This design was run with a modified .lib file in place of the original IHP SG13G2 PDK's. Gate delays, capacitances and power were changed (see the excerpt below), so these are not the results of the original IHP SG13G2. The PDK's .lef, .gds and wire RC files are unchanged.

===== src/rtl/dp_types_pkg.sv =====
// Shared datapath types and helpers; here the branch target buffer mode and PC field extraction.
package dp_types_pkg;

    typedef enum logic {
        BTB_ONLY = 1'b0,
        BIMODAL  = 1'b1
    } btb_mode_t;

    // Word-aligned PCs: bits [1:0] never participate in index or tag.
    function automatic logic [31:0] btb_index(input logic [31:0] pc, input int unsigned idx);
        return (pc >> 2) & ((32'd1 << idx) - 32'd1);
    endfunction

    function automatic logic [31:0] btb_tag(input logic [31:0] pc, input int unsigned idx);
        return pc >> (idx + 2);
    endfunction

endpackage


===== src/rtl/sat_counter.sv =====
// Combinational up/down counter step that saturates at zero and at all-ones.
module sat_counter #(
    parameter int unsigned W = 2
) (
    input  logic [W-1:0] cur,
    input  logic         inc,
    input  logic         dec,
    output logic [W-1:0] next
);

    always_comb begin
        next = cur;
        if (inc && !dec && (cur != '1)) begin
            next = cur + 1'b1;
        end else if (dec && !inc && (cur != '0)) begin
            next = cur - 1'b1;
        end
    end

endmodule


===== src/rtl/branch_target_buffer.sv =====
// Direct-mapped BTB with per-entry direction counters, looked up by IF and trained from EX/MEM.
module branch_target_buffer
    import dp_types_pkg::*;
#(
    parameter int unsigned ENTRIES  = 16,
    parameter int unsigned CTR_BITS = 2,
    parameter int unsigned MODE     = 1
) (
    input  logic        CLK,
    input  logic        RST,
    input  logic [31:0] lookup_pc,
    output logic        predict_taken,
    output logic [31:0] predict_target,
    input  logic        upd_valid,
    input  logic [31:0] upd_pc,
    input  logic        upd_taken,
    input  logic [31:0] upd_target,
    input  logic        upd_pred_taken,
    input  logic [31:0] upd_pred_target,
    output logic        mispredict,
    output logic [31:0] upd_count,
    output logic [31:0] mispred_count
);

    localparam int unsigned IDX   = $clog2(ENTRIES);
    localparam int unsigned TAG_W = 32 - IDX - 2;
    localparam btb_mode_t   Mode  = btb_mode_t'(MODE[0]);
    localparam logic [CTR_BITS-1:0] CtrWeakTaken = CTR_BITS'(1 << (CTR_BITS - 1));

    typedef struct packed {
        logic                valid;
        logic [TAG_W-1:0]    tag;
        logic [31:0]         target;
        logic [CTR_BITS-1:0] ctr;
    } entry_t;

    entry_t table_q [ENTRIES];

    logic [IDX-1:0]      l_idx, u_idx;
    logic [TAG_W-1:0]    l_tag, u_tag;
    logic                l_hit, u_hit;
    entry_t              l_entry, u_entry, entry_d;
    logic                entry_we;
    logic [CTR_BITS-1:0] ctr_next;
    logic [31:0]         upd_count_q, upd_count_d;
    logic [31:0]         mispred_count_q, mispred_count_d;

    assign l_idx   = IDX'(btb_index(lookup_pc, IDX));
    assign l_tag   = TAG_W'(btb_tag(lookup_pc, IDX));
    assign u_idx   = IDX'(btb_index(upd_pc, IDX));
    assign u_tag   = TAG_W'(btb_tag(upd_pc, IDX));
    assign l_entry = table_q[l_idx];
    assign u_entry = table_q[u_idx];
    assign l_hit   = l_entry.valid && (l_entry.tag == l_tag);
    assign u_hit   = u_entry.valid && (u_entry.tag == u_tag);

    // Lookup sees only registered state, so a same-cycle update is visible next cycle.
    assign predict_taken  = l_hit && ((Mode == BTB_ONLY) || l_entry.ctr[CTR_BITS-1]);
    assign predict_target = predict_taken ? l_entry.target : 32'd0;

    assign mispredict = upd_valid && ((upd_pred_taken != upd_taken) ||
                                      (upd_taken && (upd_pred_target != upd_target)));

    sat_counter #(.W(CTR_BITS)) u_dir_ctr (
        .cur  (u_entry.ctr),
        .inc  (upd_taken),
        .dec  (!upd_taken),
        .next (ctr_next)
    );

    sat_counter #(.W(32)) u_upd_cnt (
        .cur  (upd_count_q),
        .inc  (upd_valid),
        .dec  (1'b0),
        .next (upd_count_d)
    );

    sat_counter #(.W(32)) u_mispred_cnt (
        .cur  (mispred_count_q),
        .inc  (mispredict),
        .dec  (1'b0),
        .next (mispred_count_d)
    );

    always_comb begin
        entry_d  = u_entry;
        entry_we = 1'b0;
        if (upd_valid) begin
            if (u_hit) begin
                entry_we    = 1'b1;
                entry_d.ctr = ctr_next;
                if (upd_taken) begin
                    entry_d.target = upd_target;
                end
            end else if (upd_taken) begin
                // Miss on a taken branch evicts whatever occupied this slot.
                entry_we       = 1'b1;
                entry_d.valid  = 1'b1;
                entry_d.tag    = u_tag;
                entry_d.target = upd_target;
                entry_d.ctr    = CtrWeakTaken;
            end
        end
    end

    always_ff @(posedge CLK) begin
        if (RST) begin
            for (int i = 0; i < int'(ENTRIES); i++) begin
                table_q[i] <= '0;
            end
            upd_count_q     <= 32'd0;
            mispred_count_q <= 32'd0;
        end else begin
            if (entry_we) begin
                table_q[u_idx] <= entry_d;
            end
            upd_count_q     <= upd_count_d;
            mispred_count_q <= mispred_count_d;
        end
    end

    assign upd_count     = upd_count_q;
    assign mispred_count = mispred_count_q;

endmodule


===== config.mk =====
export PLATFORM = ihp-sg13g2
export DESIGN_NAME = branch_target_buffer
export DESIGN_NICKNAME = d
export VERILOG_FILES = /design/src/rtl/dp_types_pkg.sv /design/src/rtl/sat_counter.sv /design/src/rtl/branch_target_buffer.sv
export SDC_FILE = /design/constraint.sdc
export NUM_CORES = 2
export LEC_CHECK = 0
export ABC_AREA = 1
export ABC_CLOCK_PERIOD_IN_PS = 3000
export BUFFER_PORTS_ARGS = -buffer_cell sg13g2_buf_2
export CAP_MARGIN = 20
export CORE_UTILIZATION = 40
export DETAILED_ROUTE_END_ITERATION = 8
export LIB_FILES = /design/modified/sg13g2_stdcell_typ_1p20V_25C.lib
export PLACE_DENSITY_LB_ADDON = 0.1
export SLEW_MARGIN = 20
export SYNTH_ARGS = -nofsm -noshare
export SYNTH_HDL_FRONTEND = slang
export SYNTH_HIERARCHICAL = 1
export SYNTH_SLANG_ARGS = --single-unit

===== constraint.sdc =====
create_clock -name CLK -period 3 [get_ports CLK]
set_input_delay 0 -clock CLK [delete_from_list [all_inputs] [get_ports CLK]]
set_output_delay 0 -clock CLK [all_outputs]
set_load 0.02 [all_outputs]

===== ihp-sg13g2_excerpts/config.mk =====
# Excerpt of ihp-sg13g2/config.mk
# A value set with ?= is a default, which the design's own settings replace.
export DONT_USE_CELLS += \
sg13g2_lgcp_1 \
sg13g2_sighold \
sg13g2_slgcp_1 \
sg13g2_dfrbp_2
export IO_PLACER_V ?= Metal2
export IO_PLACER_H ?= Metal3
export MIN_ROUTING_LAYER    ?= Metal2
export MAX_ROUTING_LAYER    ?= Metal5

===== ihp-sg13g2_excerpts/tech.lef =====
# Excerpt of ihp-sg13g2/lef/sg13g2_tech.lef
LAYER Metal2
  TYPE ROUTING ;
  DIRECTION VERTICAL ;
  PITCH 0.48 ;
  WIDTH 0.20 ;
END Metal2
LAYER Metal3
  TYPE ROUTING ;
  DIRECTION HORIZONTAL ;
  PITCH 0.42 ;
  WIDTH 0.20 ;
END Metal3
LAYER Metal4
  TYPE ROUTING ;
  DIRECTION VERTICAL ;
  PITCH 0.48 ;
  WIDTH 0.20 ;
END Metal4
LAYER Metal5
  TYPE ROUTING ;
  DIRECTION HORIZONTAL ;
  PITCH 0.42 ;
  WIDTH 0.20 ;
END Metal5
# Excerpt of ihp-sg13g2/lef/sg13g2_stdcell.lef
SITE CoreSite
  CLASS CORE ;
  SIZE 0.48 BY 3.78 ;
END CoreSite

===== ihp-sg13g2_excerpts/setRC.tcl =====
# Excerpt of ihp-sg13g2/setRC.tcl
# kohm/um and pF/um, for estimates until the routed wires are extracted.
set_layer_rc -layer Metal2 -resistance 2.53519E-03 -capacitance 1.69121E-04
set_layer_rc -layer Metal3 -resistance 1.54329E-03 -capacitance 1.82832E-04
set_layer_rc -layer Metal4 -resistance 6.31424E-04 -capacitance 1.66454E-04
set_layer_rc -layer Metal5 -resistance 6.84051E-04 -capacitance 8.57431E-05
set_wire_rc -signal -resistance 2.07259E-03 -capacitance 1.73072E-04
set_wire_rc -clock -resistance 2.48603E-03 -capacitance 1.44812E-04

===== ihp-sg13g2_excerpts/modified/cells.lib =====
/* Modified .lib (not the original IHP SG13G2 values) */
/* Excerpt of the modified library that the flow read. Cells: for some kinds of gate, the type with
   the most total area after synthesis. Some cells of the worst setup path after synthesis are
   included. Delay tables are given for some arcs of that path, cut to the rows and columns near its
   slews and loads. Further tables are examples, with their first few index points only. Everything
   else is left out. */
/* /design/modified/sg13g2_stdcell_typ_1p20V_25C.lib (modified) */
library (sg13g2_stdcell_typ_1p20V_25C) {
  delay_model : table_lookup;
  capacitive_load_unit (1,pf);
  leakage_power_unit : "1pW";
  time_unit : "1ns";
  voltage_unit : "1V";
  nom_voltage : 1.2;
  power_lut_template (POWER_7x7ds1) {
    variable_1 : input_transition_time;
    variable_2 : total_output_net_capacitance;
  }
  lu_table_template (TIMING_DELAY_7x7ds1) {
    variable_1 : input_net_transition;
    variable_2 : total_output_net_capacitance;
  }
  power_lut_template (passive_POWER_7x1ds1) {
    variable_1 : input_transition_time;
  }
  cell (sg13g2_a21oi_1) {
    area : 9.072;
    cell_leakage_power : 283.903;
    pin (Y) {
      direction : "output";
      function : "!((A1*A2)+B1)";
      timing () {
        related_pin : "A1";
        timing_sense : negative_unate;
        timing_type : combinational;
        cell_rise (TIMING_DELAY_7x7ds1) {
          index_1 ("0.0186, 0.0966");
          index_2 ("0.001, 0.0234");
          values ( \
            "0.0769327, 0.293073", \
            "0.119142, 0.346306" \
          );
        }
      }
    }
    pin (A1) {
      direction : "input";
      capacitance : 0.00430991;
      rise_capacitance : 0.00426987;
      fall_capacitance : 0.00434995;
    }
    pin (A2) {
      direction : "input";
      capacitance : 0.00436077;
      rise_capacitance : 0.00442702;
      fall_capacitance : 0.00429452;
    }
    pin (B1) {
      direction : "input";
      capacitance : 0.00411595;
      rise_capacitance : 0.00421678;
      fall_capacitance : 0.00401514;
    }
  }
  cell (sg13g2_and2_1) {
    area : 9.072;
    cell_leakage_power : 295.862;
    pin (X) {
      direction : "output";
      function : "(A*B)";
      timing () {
        related_pin : "A";
        timing_sense : positive_unate;
        timing_type : combinational;
        cell_rise (TIMING_DELAY_7x7ds1) {
          index_1 ("0.0186, 0.0966");
          index_2 ("0.001, 0.0234, 0.039");
          values ( \
            "0.120661, 0.245849, 0.325389", \
            "0.179247, 0.306206, 0.385607" \
          );
        }
      }
    }
    pin (A) {
      direction : "input";
      capacitance : 0.00277139;
      rise_capacitance : 0.00277336;
      fall_capacitance : 0.00276941;
    }
    pin (B) {
      direction : "input";
      capacitance : 0.00276437;
      rise_capacitance : 0.00282256;
      fall_capacitance : 0.00270619;
    }
  }
  cell (sg13g2_buf_16) {
    area : 45.36;
    cell_leakage_power : 3006.3;
    pin (X) {
      direction : "output";
      function : "A";
    }
    pin (A) {
      direction : "input";
      capacitance : 0.0177319;
      rise_capacitance : 0.0180292;
      fall_capacitance : 0.0174346;
    }
  }
  cell (sg13g2_buf_8) {
    area : 23.5872;
    pin (X) {
      direction : "output";
      function : "A";
      timing () {
        related_pin : "A";
        timing_sense : positive_unate;
        timing_type : combinational;
        cell_fall (TIMING_DELAY_7x7ds1) {
          index_1 ("0.0186, 0.0966");
          index_2 ("0.001, 0.1872");
          values ( \
            "0.0724969, 0.147872", \
            "0.115228, 0.191994" \
          );
        }
      }
    }
    pin (A) {
      direction : "input";
      capacitance : 0.00890841;
      rise_capacitance : 0.0090572;
      fall_capacitance : 0.00875963;
    }
  }
  cell (sg13g2_dfrbpq_1) {
    area : 48.9888;
    cell_leakage_power : 1332.45;
    pin (Q) {
      direction : "output";
      function : "IQ";
      timing () {
        related_pin : "CLK";
        timing_sense : non_unate;
        timing_type : rising_edge;
        cell_rise (TIMING_DELAY_7x7ds1) {
          index_1 ("0.0186, 0.0966");
          index_2 ("0.0234, 0.039, 0.0648");
          values ( \
            "0.39437, 0.471472, 0.599401", \
            "0.46227, 0.539579, 0.66687" \
          );
        }
      }
    }
    pin (CLK) {
      direction : "input";
      capacitance : 0.00268659;
      rise_capacitance : 0.00288027;
      fall_capacitance : 0.00246063;
      internal_power () {
        rise_power (passive_POWER_7x1ds1) {
          index_1 ("0.0186, 0.0966, 0.174");
          values ( \
            "0.0109363, 0.0105539, 0.01058" \
          );
        }
      }
    }
    pin (D) {
      direction : "input";
      capacitance : 0.00137703;
      rise_capacitance : 0.00136724;
      fall_capacitance : 0.00138683;
    }
    pin (RESET_B) {
      direction : "input";
      capacitance : 0.00493406;
      rise_capacitance : 0.00494369;
      fall_capacitance : 0.00492603;
    }
    ff (IQ,IQN) {
      clear : "RESET_B'";
      clocked_on : "CLK";
      next_state : "D";
    }
  }
  cell (sg13g2_inv_1) {
    area : 5.4432;
    cell_leakage_power : 154.358;
    pin (Y) {
      direction : "output";
      function : "!(A)";
    }
    pin (A) {
      direction : "input";
      capacitance : 0.00341227;
      rise_capacitance : 0.00347385;
      fall_capacitance : 0.00335069;
    }
  }
  cell (sg13g2_inv_4) {
    area : 10.8864;
    pin (Y) {
      direction : "output";
      function : "!(A)";
      timing () {
        related_pin : "A";
        timing_sense : negative_unate;
        timing_type : combinational;
        cell_fall (TIMING_DELAY_7x7ds1) {
          index_1 ("0.0966, 0.174");
          index_2 ("0.001, 0.0936");
          values ( \
            "0.0473308, 0.174162", \
            "0.0591022, 0.224408" \
          );
        }
      }
    }
    pin (A) {
      direction : "input";
      capacitance : 0.0133531;
      rise_capacitance : 0.0135925;
      fall_capacitance : 0.0131136;
    }
  }
  cell (sg13g2_mux2_1) {
    area : 18.144;
    cell_leakage_power : 477.898;
    pin (X) {
      direction : "output";
      function : "(!S*A0)+(S*A1)";
      timing () {
        related_pin : "A0";
        timing_sense : positive_unate;
        timing_type : combinational;
        cell_rise (TIMING_DELAY_7x7ds1) {
          index_1 ("0.0186, 0.0966");
          index_2 ("0.001, 0.0234");
          values ( \
            "0.132196, 0.250364", \
            "0.191621, 0.310345" \
          );
        }
      }
    }
    pin (A0) {
      direction : "input";
      capacitance : 0.00291958;
      rise_capacitance : 0.00296416;
      fall_capacitance : 0.00287498;
    }
    pin (A1) {
      direction : "input";
      capacitance : 0.00302884;
      rise_capacitance : 0.00307325;
      fall_capacitance : 0.00298444;
    }
    pin (S) {
      direction : "input";
      capacitance : 0.00530283;
      rise_capacitance : 0.00535142;
      fall_capacitance : 0.00525423;
    }
  }
  cell (sg13g2_nand2_1) {
    area : 7.2576;
    cell_leakage_power : 199.052;
    pin (Y) {
      direction : "output";
      function : "!(A*B)";
      timing () {
        related_pin : "B";
        timing_sense : negative_unate;
        timing_type : combinational;
        cell_rise (TIMING_DELAY_7x7ds1) {
          index_1 ("0.0966, 0.174, 0.3294");
          index_2 ("0.001, 0.0234");
          values ( \
            "0.0553708, 0.141481", \
            "0.0698942, 0.178186", \
            "0.089095, 0.235692" \
          );
        }
      }
      internal_power () {
        related_pin : "B";
        rise_power (POWER_7x7ds1) {
          index_1 ("0.0186, 0.0966");
          index_2 ("0.001, 0.0234, 0.039");
          values ( \
            "0.00178388, 0.0019188, 0.00189623", \
            "0.00164437, 0.00179431, 0.00179907" \
          );
        }
      }
    }
    pin (A) {
      direction : "input";
      capacitance : 0.00386715;
      rise_capacitance : 0.00392304;
      fall_capacitance : 0.00381125;
    }
    pin (B) {
      direction : "input";
      capacitance : 0.00399068;
      rise_capacitance : 0.00414868;
      fall_capacitance : 0.00383267;
    }
  }
  cell (sg13g2_nand3_1) {
    area : 9.072;
    pin (Y) {
      direction : "output";
      function : "!(A*B*C)";
      timing () {
        related_pin : "B";
        timing_sense : negative_unate;
        timing_type : combinational;
        cell_fall (TIMING_DELAY_7x7ds1) {
          index_1 ("0.0966, 0.174, 0.3294");
          index_2 ("0.001, 0.0234");
          values ( \
            "0.084059, 0.236449", \
            "0.102223, 0.269888", \
            "0.126715, 0.327039" \
          );
        }
      }
    }
    pin (A) {
      direction : "input";
      capacitance : 0.00385889;
      rise_capacitance : 0.00390709;
      fall_capacitance : 0.00381069;
    }
    pin (B) {
      direction : "input";
      capacitance : 0.00403272;
      rise_capacitance : 0.00417398;
      fall_capacitance : 0.00389145;
    }
    pin (C) {
      direction : "input";
      capacitance : 0.00399209;
      rise_capacitance : 0.00415434;
      fall_capacitance : 0.00382984;
    }
  }
  cell (sg13g2_nor2_1) {
    area : 7.2576;
    cell_leakage_power : 138.482;
    pin (Y) {
      direction : "output";
      function : "!(A+B)";
    }
    pin (A) {
      direction : "input";
      capacitance : 0.00380085;
      rise_capacitance : 0.00376523;
      fall_capacitance : 0.00383647;
    }
    pin (B) {
      direction : "input";
      capacitance : 0.00364882;
      rise_capacitance : 0.00374096;
      fall_capacitance : 0.00355668;
    }
  }
  cell (sg13g2_nor2b_1) {
    area : 9.072;
    pin (Y) {
      direction : "output";
      function : "!(A+!B_N)";
      timing () {
        related_pin : "B_N";
        timing_sense : positive_unate;
        timing_type : combinational;
        cell_rise (TIMING_DELAY_7x7ds1) {
          index_1 ("0.0186, 0.0966");
          index_2 ("0.001, 0.0234");
          values ( \
            "0.0747662, 0.211327", \
            "0.109646, 0.246464" \
          );
        }
      }
    }
    pin (A) {
      direction : "input";
      capacitance : 0.00365435;
      rise_capacitance : 0.00374673;
      fall_capacitance : 0.00356198;
    }
    pin (B_N) {
      direction : "input";
      capacitance : 0.00283241;
      rise_capacitance : 0.00287016;
      fall_capacitance : 0.00279467;
    }
  }
  cell (sg13g2_o21ai_1) {
    area : 9.072;
    cell_leakage_power : 226.686;
    pin (Y) {
      direction : "output";
      function : "!((A1+A2)*B1)";
      timing () {
        related_pin : "A1";
        timing_sense : negative_unate;
        timing_type : combinational;
        cell_rise (TIMING_DELAY_7x7ds1) {
          index_1 ("0.0186, 0.0966, 0.174");
          index_2 ("0.001, 0.0234");
          values ( \
            "0.102267, 0.342149", \
            "0.145883, 0.391729", \
            "0.174243, 0.43416" \
          );
        }
      }
      internal_power () {
        related_pin : "B1";
        rise_power (POWER_7x7ds1) {
          index_1 ("0.0186, 0.0966, 0.174");
          index_2 ("0.001, 0.0234, 0.039");
          values ( \
            "0.00258921, 0.00337439, 0.00336273", \
            "0.00235473, 0.00301353, 0.00307311", \
            "0.00258143, 0.00279237, 0.00300084" \
          );
        }
      }
    }
    pin (A1) {
      direction : "input";
      capacitance : 0.003911;
      rise_capacitance : 0.00401845;
      fall_capacitance : 0.00380355;
    }
    pin (A2) {
      direction : "input";
      capacitance : 0.0038751;
      rise_capacitance : 0.00409195;
      fall_capacitance : 0.00365825;
    }
    pin (B1) {
      direction : "input";
      capacitance : 0.00372317;
      rise_capacitance : 0.00382756;
      fall_capacitance : 0.00361878;
    }
  }
  cell (sg13g2_or4_1) {
    area : 14.5152;
    cell_leakage_power : 296.621;
    pin (X) {
      direction : "output";
      function : "(A+B+C+D)";
      timing () {
        related_pin : "A";
        timing_sense : positive_unate;
        timing_type : combinational;
        cell_rise (TIMING_DELAY_7x7ds1) {
          index_1 ("0.0186, 0.0966");
          index_2 ("0.001, 0.0234, 0.039");
          values ( \
            "0.068901, 0.139935, 0.185004", \
            "0.112843, 0.18372, 0.228804" \
          );
        }
      }
    }
    pin (A) {
      direction : "input";
      capacitance : 0.00320893;
      rise_capacitance : 0.00322526;
      fall_capacitance : 0.0031926;
    }
    pin (B) {
      direction : "input";
      capacitance : 0.00309647;
      rise_capacitance : 0.00313999;
      fall_capacitance : 0.00305295;
    }
    pin (C) {
      direction : "input";
      capacitance : 0.00305584;
      rise_capacitance : 0.00311906;
      fall_capacitance : 0.00299264;
    }
    pin (D) {
      direction : "input";
      capacitance : 0.00295404;
      rise_capacitance : 0.00308335;
      fall_capacitance : 0.00282473;
    }
  }
  cell (sg13g2_tiehi) {
    area : 7.2576;
    cell_leakage_power : 120.197;
    pin (L_HI) {
      direction : "output";
      function : "1";
    }
  }
  cell (sg13g2_xnor2_1) {
    area : 14.5152;
    cell_leakage_power : 282.412;
    pin (Y) {
      direction : "output";
      function : "!(A^B)";
      timing () {
        related_pin : "A";
        timing_sense : non_unate;
        timing_type : combinational;
        cell_rise (TIMING_DELAY_7x7ds1) {
          index_1 ("0.0186, 0.0966, 0.174");
          index_2 ("0.001, 0.0234");
          values ( \
            "0.0881217, 0.301992", \
            "0.132739, 0.354104", \
            "0.160456, 0.399115" \
          );
        }
      }
    }
    pin (A) {
      direction : "input";
      capacitance : 0.00573423;
      rise_capacitance : 0.00576808;
      fall_capacitance : 0.00570037;
    }
    pin (B) {
      direction : "input";
      capacitance : 0.00519008;
      rise_capacitance : 0.0052118;
      fall_capacitance : 0.00516835;
    }
  }
}

Results with the modified .lib:
# Word-level counts from Yosys, hierarchy flattened
# Memories as Yosys holds them, arrays and structs flattened.
# Index checks and enable logic that the tools add are counted.
dict set report word_totals {
  register_bits 64
  ramBits 976
  in_bits 133
  word_cells 46
  mem_count 1
}
# memory depth word_bits read_ports rd_ports_with_merged_regs wr line
set memory_table {}
lappend memory_table {table_q 16 61 2 0 16 branch_target_buffer.sv:37} ;# entry_t table_q [ENTRIES];
dict set report classes {
  n_addsub 4
  eq_ne 7
  n_mux 19
  n_reduce_logical 13
}
# operator n
set op_table {}
lappend op_table {{two-way mux 61 bit} 3}
lappend op_table {{adder 32 x 1 -> 32 bit (second input constant)} 2}
lappend op_table {{two-way mux 32 bit} 2}
lappend op_table {{inequality test 32 bit (second input constant)} 2}
lappend op_table {{OR reduction 61 bit} 1}
lappend op_table {{equality test 26 bit} 2}
lappend op_table {{two-way mux 34 bit} 1}
lappend op_table {{inequality test 32 bit} 1}
lappend op_table {{two-way mux 27 bit} 1}
lappend op_table {{logical AND 1 bit} 9}
lappend op_table {{two-way mux 1 bit} 9}
lappend op_table {{two-way mux 2 bit} 2}
lappend op_table {{two-way mux 4 bit} 1}
lappend op_table {{adder 2 x 1 -> 2 bit (second input constant)} 1}
lappend op_table {{inequality test 2 bit (second input constant)} 1}
lappend op_table {{nonzero test 2 bit} 1}
lappend op_table {{subtractor 2 x 1 -> 2 bit (second input constant)} 1}
lappend op_table {{logical NOT 1 bit} 1}
lappend op_table {{logical OR 1 bit} 1}
lappend op_table {{inequality test 1 bit} 1}

# Logic depth before layout (Yosys ltp)
# An unclocked memory read counts as a cell.
dict set report logic_depth {
  ltp_word 10
  mapped_depth 29
}

# Modules after synthesis
# Netlist, hierarchy kept.
# module n_inst cells_per_inst area_each_um2 seq_area_each_um2
set modules_own_cells {}
lappend modules_own_cells {branch_target_buffer 1 8839 122673.8 50948.4}
lappend modules_own_cells {{sat_counter (u_mispred_cnt ...)} 2 312 2547.4 0.0}
lappend modules_own_cells {{sat_counter (u_dir_ctr)} 1 16 137.9 0.0}

# Worst setup path after synthesis
# Ideal clock, no wire load.
dict set report synth_timing {
  kind {flip-flop to flip-flop}
  startpoint {reg mispred_count_q[1] (netlist: mispred_count[1])}
  endpoint {reg mispred_count_q[9] (netlist: mispred_count[9])}
  setup_time_ns 0.226
  t_arrival_ns 2.307
  required_time_ns 2.774
  setup_slack_ns 0.467
  stages_incl_launch_ff 15
  path_buffers 1
  synth_period_minus_slack_ns 2.533
  cell_sequence {dfrbpq_1 nand3_1 nor3_2 nand4_1 nor3_2 nand4_1 nor3_2 nand3_1 nand2_2 inv_4 buf_8 nand2_2 nand3_1 nand2_1 nor2b_1}
}
dict set report synth_between {
  elab_chain_cells 2
  word_cells_on_any_way 3
  classes_between {add/sub (1); eq/ne (1); reduce/logical (1)}
}
# item line
set synth_lines {}
lappend synth_lines {{from (decl)} branch_target_buffer.sv:46} ;# logic [31:0] mispred_count_q, mispred_count_d;
lappend synth_lines {{from (signal assigned)} branch_target_buffer.sv:118} ;# mispred_count_q <= mispred_count_d;
lappend synth_lines {{parallel branches: the longest is 2 deep, another holds adder 32 x 1 -> 32 bit} --}
# Parallel ways; which one is timed is not known.
# A chain may end at the register's enable or synchronous reset.

# Use of the excerpt's cells after synthesis
# cell_type n area_um2
set synth_cell_usage {}
lappend synth_cell_usage {dfrbpq_1 1040 50948.4}
lappend synth_cell_usage {nand2_1 2436 17679.5}
lappend synth_cell_usage {nand3_1 1331 12074.8}
lappend synth_cell_usage {o21ai_1 512 4644.9}
lappend synth_cell_usage {a21oi_1 508 4608.6}
lappend synth_cell_usage {nor2_1 571 4144.1}
lappend synth_cell_usage {buf_16 85 3855.6}
lappend synth_cell_usage {inv_1 482 2623.6}
lappend synth_cell_usage {buf_8 91 2146.4}
lappend synth_cell_usage {nor2b_1 188 1705.5}
lappend synth_cell_usage {xnor2_1 31 450.0}
lappend synth_cell_usage {inv_4 16 174.2}
lappend synth_cell_usage {mux2_1 6 108.9}
lappend synth_cell_usage {or4_1 2 29.0}
lappend synth_cell_usage {and2_1 1 9.1}
lappend synth_cell_usage {tiehi 1 7.3}
lappend synth_cell_usage {{other types (21)} 2178 22696.7}
lappend synth_cell_usage {total 9479 127906.5}

# Worst setup path after synthesis, arc by arc
# Ideal clock, no wire load.
dict set report synth_launch {
  kind {flip-flop to flip-flop}
  launch_clock_arrival_ns 0.0000
}
# cell_type pins edge_in_out input_slew_ns fanout output_load_pF cell_delay_ns
set synth_path_arcs {}
lappend synth_path_arcs {dfrbpq_1 CLK->Q rise->rise 0.0000 4 0.0318 0.4198}
lappend synth_path_arcs {nand3_1 B->Y rise->fall 0.2436 3 0.0137 0.2162}
lappend synth_path_arcs {nor3_2 C->Y fall->rise 0.1766 3 0.0109 0.1390}
lappend synth_path_arcs {nand4_1 A->Y rise->fall 0.1298 1 0.0068 0.1491}
lappend synth_path_arcs {nor3_2 C->Y fall->rise 0.1529 2 0.0078 0.1178}
lappend synth_path_arcs {nand4_1 A->Y rise->fall 0.1083 4 0.0188 0.2502}
lappend synth_path_arcs {nor3_2 C->Y fall->rise 0.2575 2 0.0076 0.1358}
lappend synth_path_arcs {nand3_1 A->Y rise->fall 0.1221 5 0.0226 0.2368}
lappend synth_path_arcs {nand2_2 A->Y fall->rise 0.2518 7 0.0402 0.1798}
lappend synth_path_arcs {inv_4 A->Y rise->fall 0.1431 3 0.0165 0.0794}
lappend synth_path_arcs {buf_8 A->X fall->fall 0.0568 10 0.0595 0.1173}
lappend synth_path_arcs {nand2_2 A->Y fall->rise 0.0444 2 0.0078 0.0399}
lappend synth_path_arcs {nand3_1 A->Y rise->fall 0.0457 1 0.0038 0.0748}
lappend synth_path_arcs {nand2_1 B->Y fall->rise 0.0986 1 0.0029 0.0630}
lappend synth_path_arcs {nor2b_1 B_N->Y rise->rise 0.0439 1 0.0014 0.0883}
dict set report synth_capture {
  t_arrival_ns 2.3072
  required_time_ns 2.7738
  setup_slack_ns 0.4666
}

Results with the modified .lib:
==> impl_metrics.tcl <==
set metrics [dict create \
    total_power_mw 38.4 \
    drive_gt1_frac 0.213 \
    slew_headroom 0.566 \
    wirelength_um 417000 \
    metal4_wirelength_um 24800 \
    tightestPinTransition_ns 1.09 \
    die_h_um 601 \
    initial_core_util 0.402 \
    required_ns 3.32 \
    grt_pass1_wl_um 586000 \
    syn_inst 9479 \
    p_leak_nw 22900 \
    timing.fmax_mhz 333 \
    hold_viol 0 \
    post-route-drc-count 0 \
    final_nets 12000 \
    maxSlewViolCount 0 \
    start_kind "input pin" \
    drt-vias-per-instance 6.10 \
    place_congestion 0.560 \
    chipWidth_um 601 \
    cts_buffers 179 \
    avgSynthCellArea_um2 13.5 \
    synth.area.top_cells "dfrbpq_1 (40%), nand2_1 (14%), nand3_1 (9.4%), nand2_2 (5.5%), o21ai_1 (3.6%)" \
    drt-initial-drc-count 5634 \
    grt_max_degree 17 \
    status "finished with violations" \
    core.rowCount 149 \
    drv_fanout 1 \
    grt_pass1_vias 69600 \
    grt_usage 0.144 \
    wl_per_cell_um 35.2 \
    post-place-ws_ns -0.635 \
    synth_top_cell_area_share 0.398 \
    synth.most_common_cell "nand2_1" \
    rsz0062_at_grt "yes" \
    wl_metal2_um 194000 \
    tap_cells 0 \
    cts_buffer_depth 4 \
    clock_tree.root_cell "buf_16" \
    num_vias 72300 \
    htree_levels 5 \
    hold_path.class "input pin to flop" \
    setup_slack_ns -0.00741 \
    synthesis.area_mm2 0.128 \
    coreArea_mm2 0.318 \
    place_hpwl_um 327000 \
    violations "fanout limit, setup timing" \
    cpLargestDelayFamily "buffers and inverters" \
    final_util 0.507 \
    post-place-cells 11500 \
    finalSetupTns_ns -0.0142 \
    cp_max_fo 8 \
    min_period_over_period 1.00 \
    clk_pin_slew_ns 0.03 \
    p_per_area_mw_per_mm2 238 \
    ant_nets 0 \
    worst_ep_arrival_time_ns 3.33 \
    ys.warnings.count 6 \
    critPathBufInv 10 \
    whs_ns 0.148 \
    ff2ff_setup_slack_ns 0.02 \
    irDropWorstVdd_v 0.0136 \
    antenna_found_initial 2 \
    crit_path_cell_trace "buf_2, buf_16, nor2_2, buf_4, buf_4, buf_1, buf_1, buf_1, buf_1, a22oi_1, a21oi_1, nor4_1, o21ai_1, buf_2, buf_2, nand2_1, nand2_1" \
    placed_area_mm2 0.146 \
    cts_tree "done" \
    firstDrtPassIters 5 \
    fin_skew_ns 0.0227 \
    seq_area_frac_synth 0.398 \
    period_needed_ns 3.01 \
    yosys-top-cells-count "nand2_1 (2436), nand3_1 (1331), dfrbpq_1 (1040), nand2_2 (641), nor2_1 (571)" \
    worstSetupEndpointType "flop" \
    path_common_cell "buf_1" \
    stdcell_count 11900 \
    setup_viol 2 \
    crit_type "input pin to flop" \
    clock_latency_ns 0.53 \
    areaGrowthSynthToFinish_pct 26.2 \
    synth_cell_types 37 \
    slowest_stage "buf_1" \
    fill_cells 19000 \
    ioPinCount 231 \
    max_stage_delay_ns 0.34 \
    synth_flop_cell "dfrbpq_1" \
    clock-sinks 1040 \
    portBuffers 226 \
    synth_top_cell_by_area "dfrbpq_1" \
    wl_metal3_um 198000 \
    max-cap-violations 0 \
    ys_seq_elements 1040 \
    stdcell_area_mm2 0.161 \
    grt_overflow 0 \
    die_area_mm2 0.361 \
]
## repair_timing
action,CTS,global route
hold buffers,8,0
setup buffers,57,94
endpoints found under the setup margin,998,1021
pin swaps,66,152
gates resized for setup,224,615
hold endpoints to repair,42,0
## final timing paths
| path | start | cells past startpoint | to |
|---|---|---|---|
| max | upd_pc[3] | 17 | table_q[13][27] |
| min | upd_target[8] | 6 | table_q[11][10] |
| max reg2reg | table_q[14][56] | 23 | table_q[7][58] |
| min reg2reg | table_q[5][35] | 2 | table_q[5][35] |
## flip-flops by register name (all words and copies together), names as in the netlist
name / cells
mispred_count: 32
upd_count: 32
table_q: 976
## cell usage in the layout, fill, tap and decap left out, types with 28 or more instances in the layout
cell type	n
nor2_2	128
a21oi_1	482
buf_2	451
inv_1	454
buf_8	273
nor2_1	539
nor3_1	165
nor2b_1	184
buf_4	160
dfrbpq_2	121
nand2_2	859
o21ai_1	512
a22oi_1	326
xnor2_1	31
dfrbpq_1	919
inv_2	28
nor3_2	49
buf_16	386
nand3_1	1331
buf_1	951
tiehi	1040
nand2_1	2218
nand4_1	32
nand2b_1	69
## worst reg2reg max path, stage delays in order, from the launching register on
cell and delay, ns:
dfrbpq_1 0.33, buf_1 0.13, nor2b_1 0.09, nor2_1 0.08, nand2b_1 0.12, nand2_1 0.07, nand2_1 0.07, nor2_1 0.07
nor2b_1 0.08, nor2_2 0.08, nand2_2 0.08, nor2_2 0.13, nand2_2 0.08, nor2_2 0.07, nand2_2 0.15, nand2_2 0.13
buf_8 0.13, nand4_1 0.20, buf_2 0.19, buf_16 0.11, buf_4 0.14, buf_8 0.12, nand3_1 0.05, nand2_1 0.05
## logic make-up (layout without fill, tap and decap cells)
kind of cell | count (synthesis) | after routing | synth area share
DFF | 1040 | 1040 | 0.398
muxes | 6 | 6 | 0.000851
and+or+nand+nor | 5623 | 5623 | 0.368
AOI/OAI and AO/OA | 1355 | 1355 | 0.101
other | 2 | 1045 | 0.000113
xor gates and xnor gates | 39 | 39 | 0.00443
buffers and inverters | 1414 | 2742 | 0.127
## final cells by class
cell class | count | area [um^2] | share of cell area
Antenna cell | 1 | 5.44 | 0.0000337
Clock buffer | 181 | 8210 | 0.0509
Inverter | 513 | 3190 | 0.0198
Multi-Input combinational cell | 7023 | 62100 | 0.385
Sequential cell | 1040 | 51200 | 0.317
Tie cell | 1044 | 7580 | 0.0469
Timing Repair Buffer | 2048 | 29200 | 0.181
## per-layer routing
| metal | global-route usage | share of wire |
|---|---|---|
| Metal4 | 0.00622 | 0.059 |
| Metal3 | 0.251 | 0.47 |
| Metal2 | 0.326 | 0.46 |
| Metal5 | 0.000859 | 0.0026 |
## report_power, final
group,total [mW],internal [mW],switching [mW]
Sequential,19.0,18.9,0.174
Clock,15.2,10.4,4.84
Combinational,4.17,1.51,2.66
Total,38.4,30.7,7.67
No activity file was read; power rests on OpenSTA's default activity.
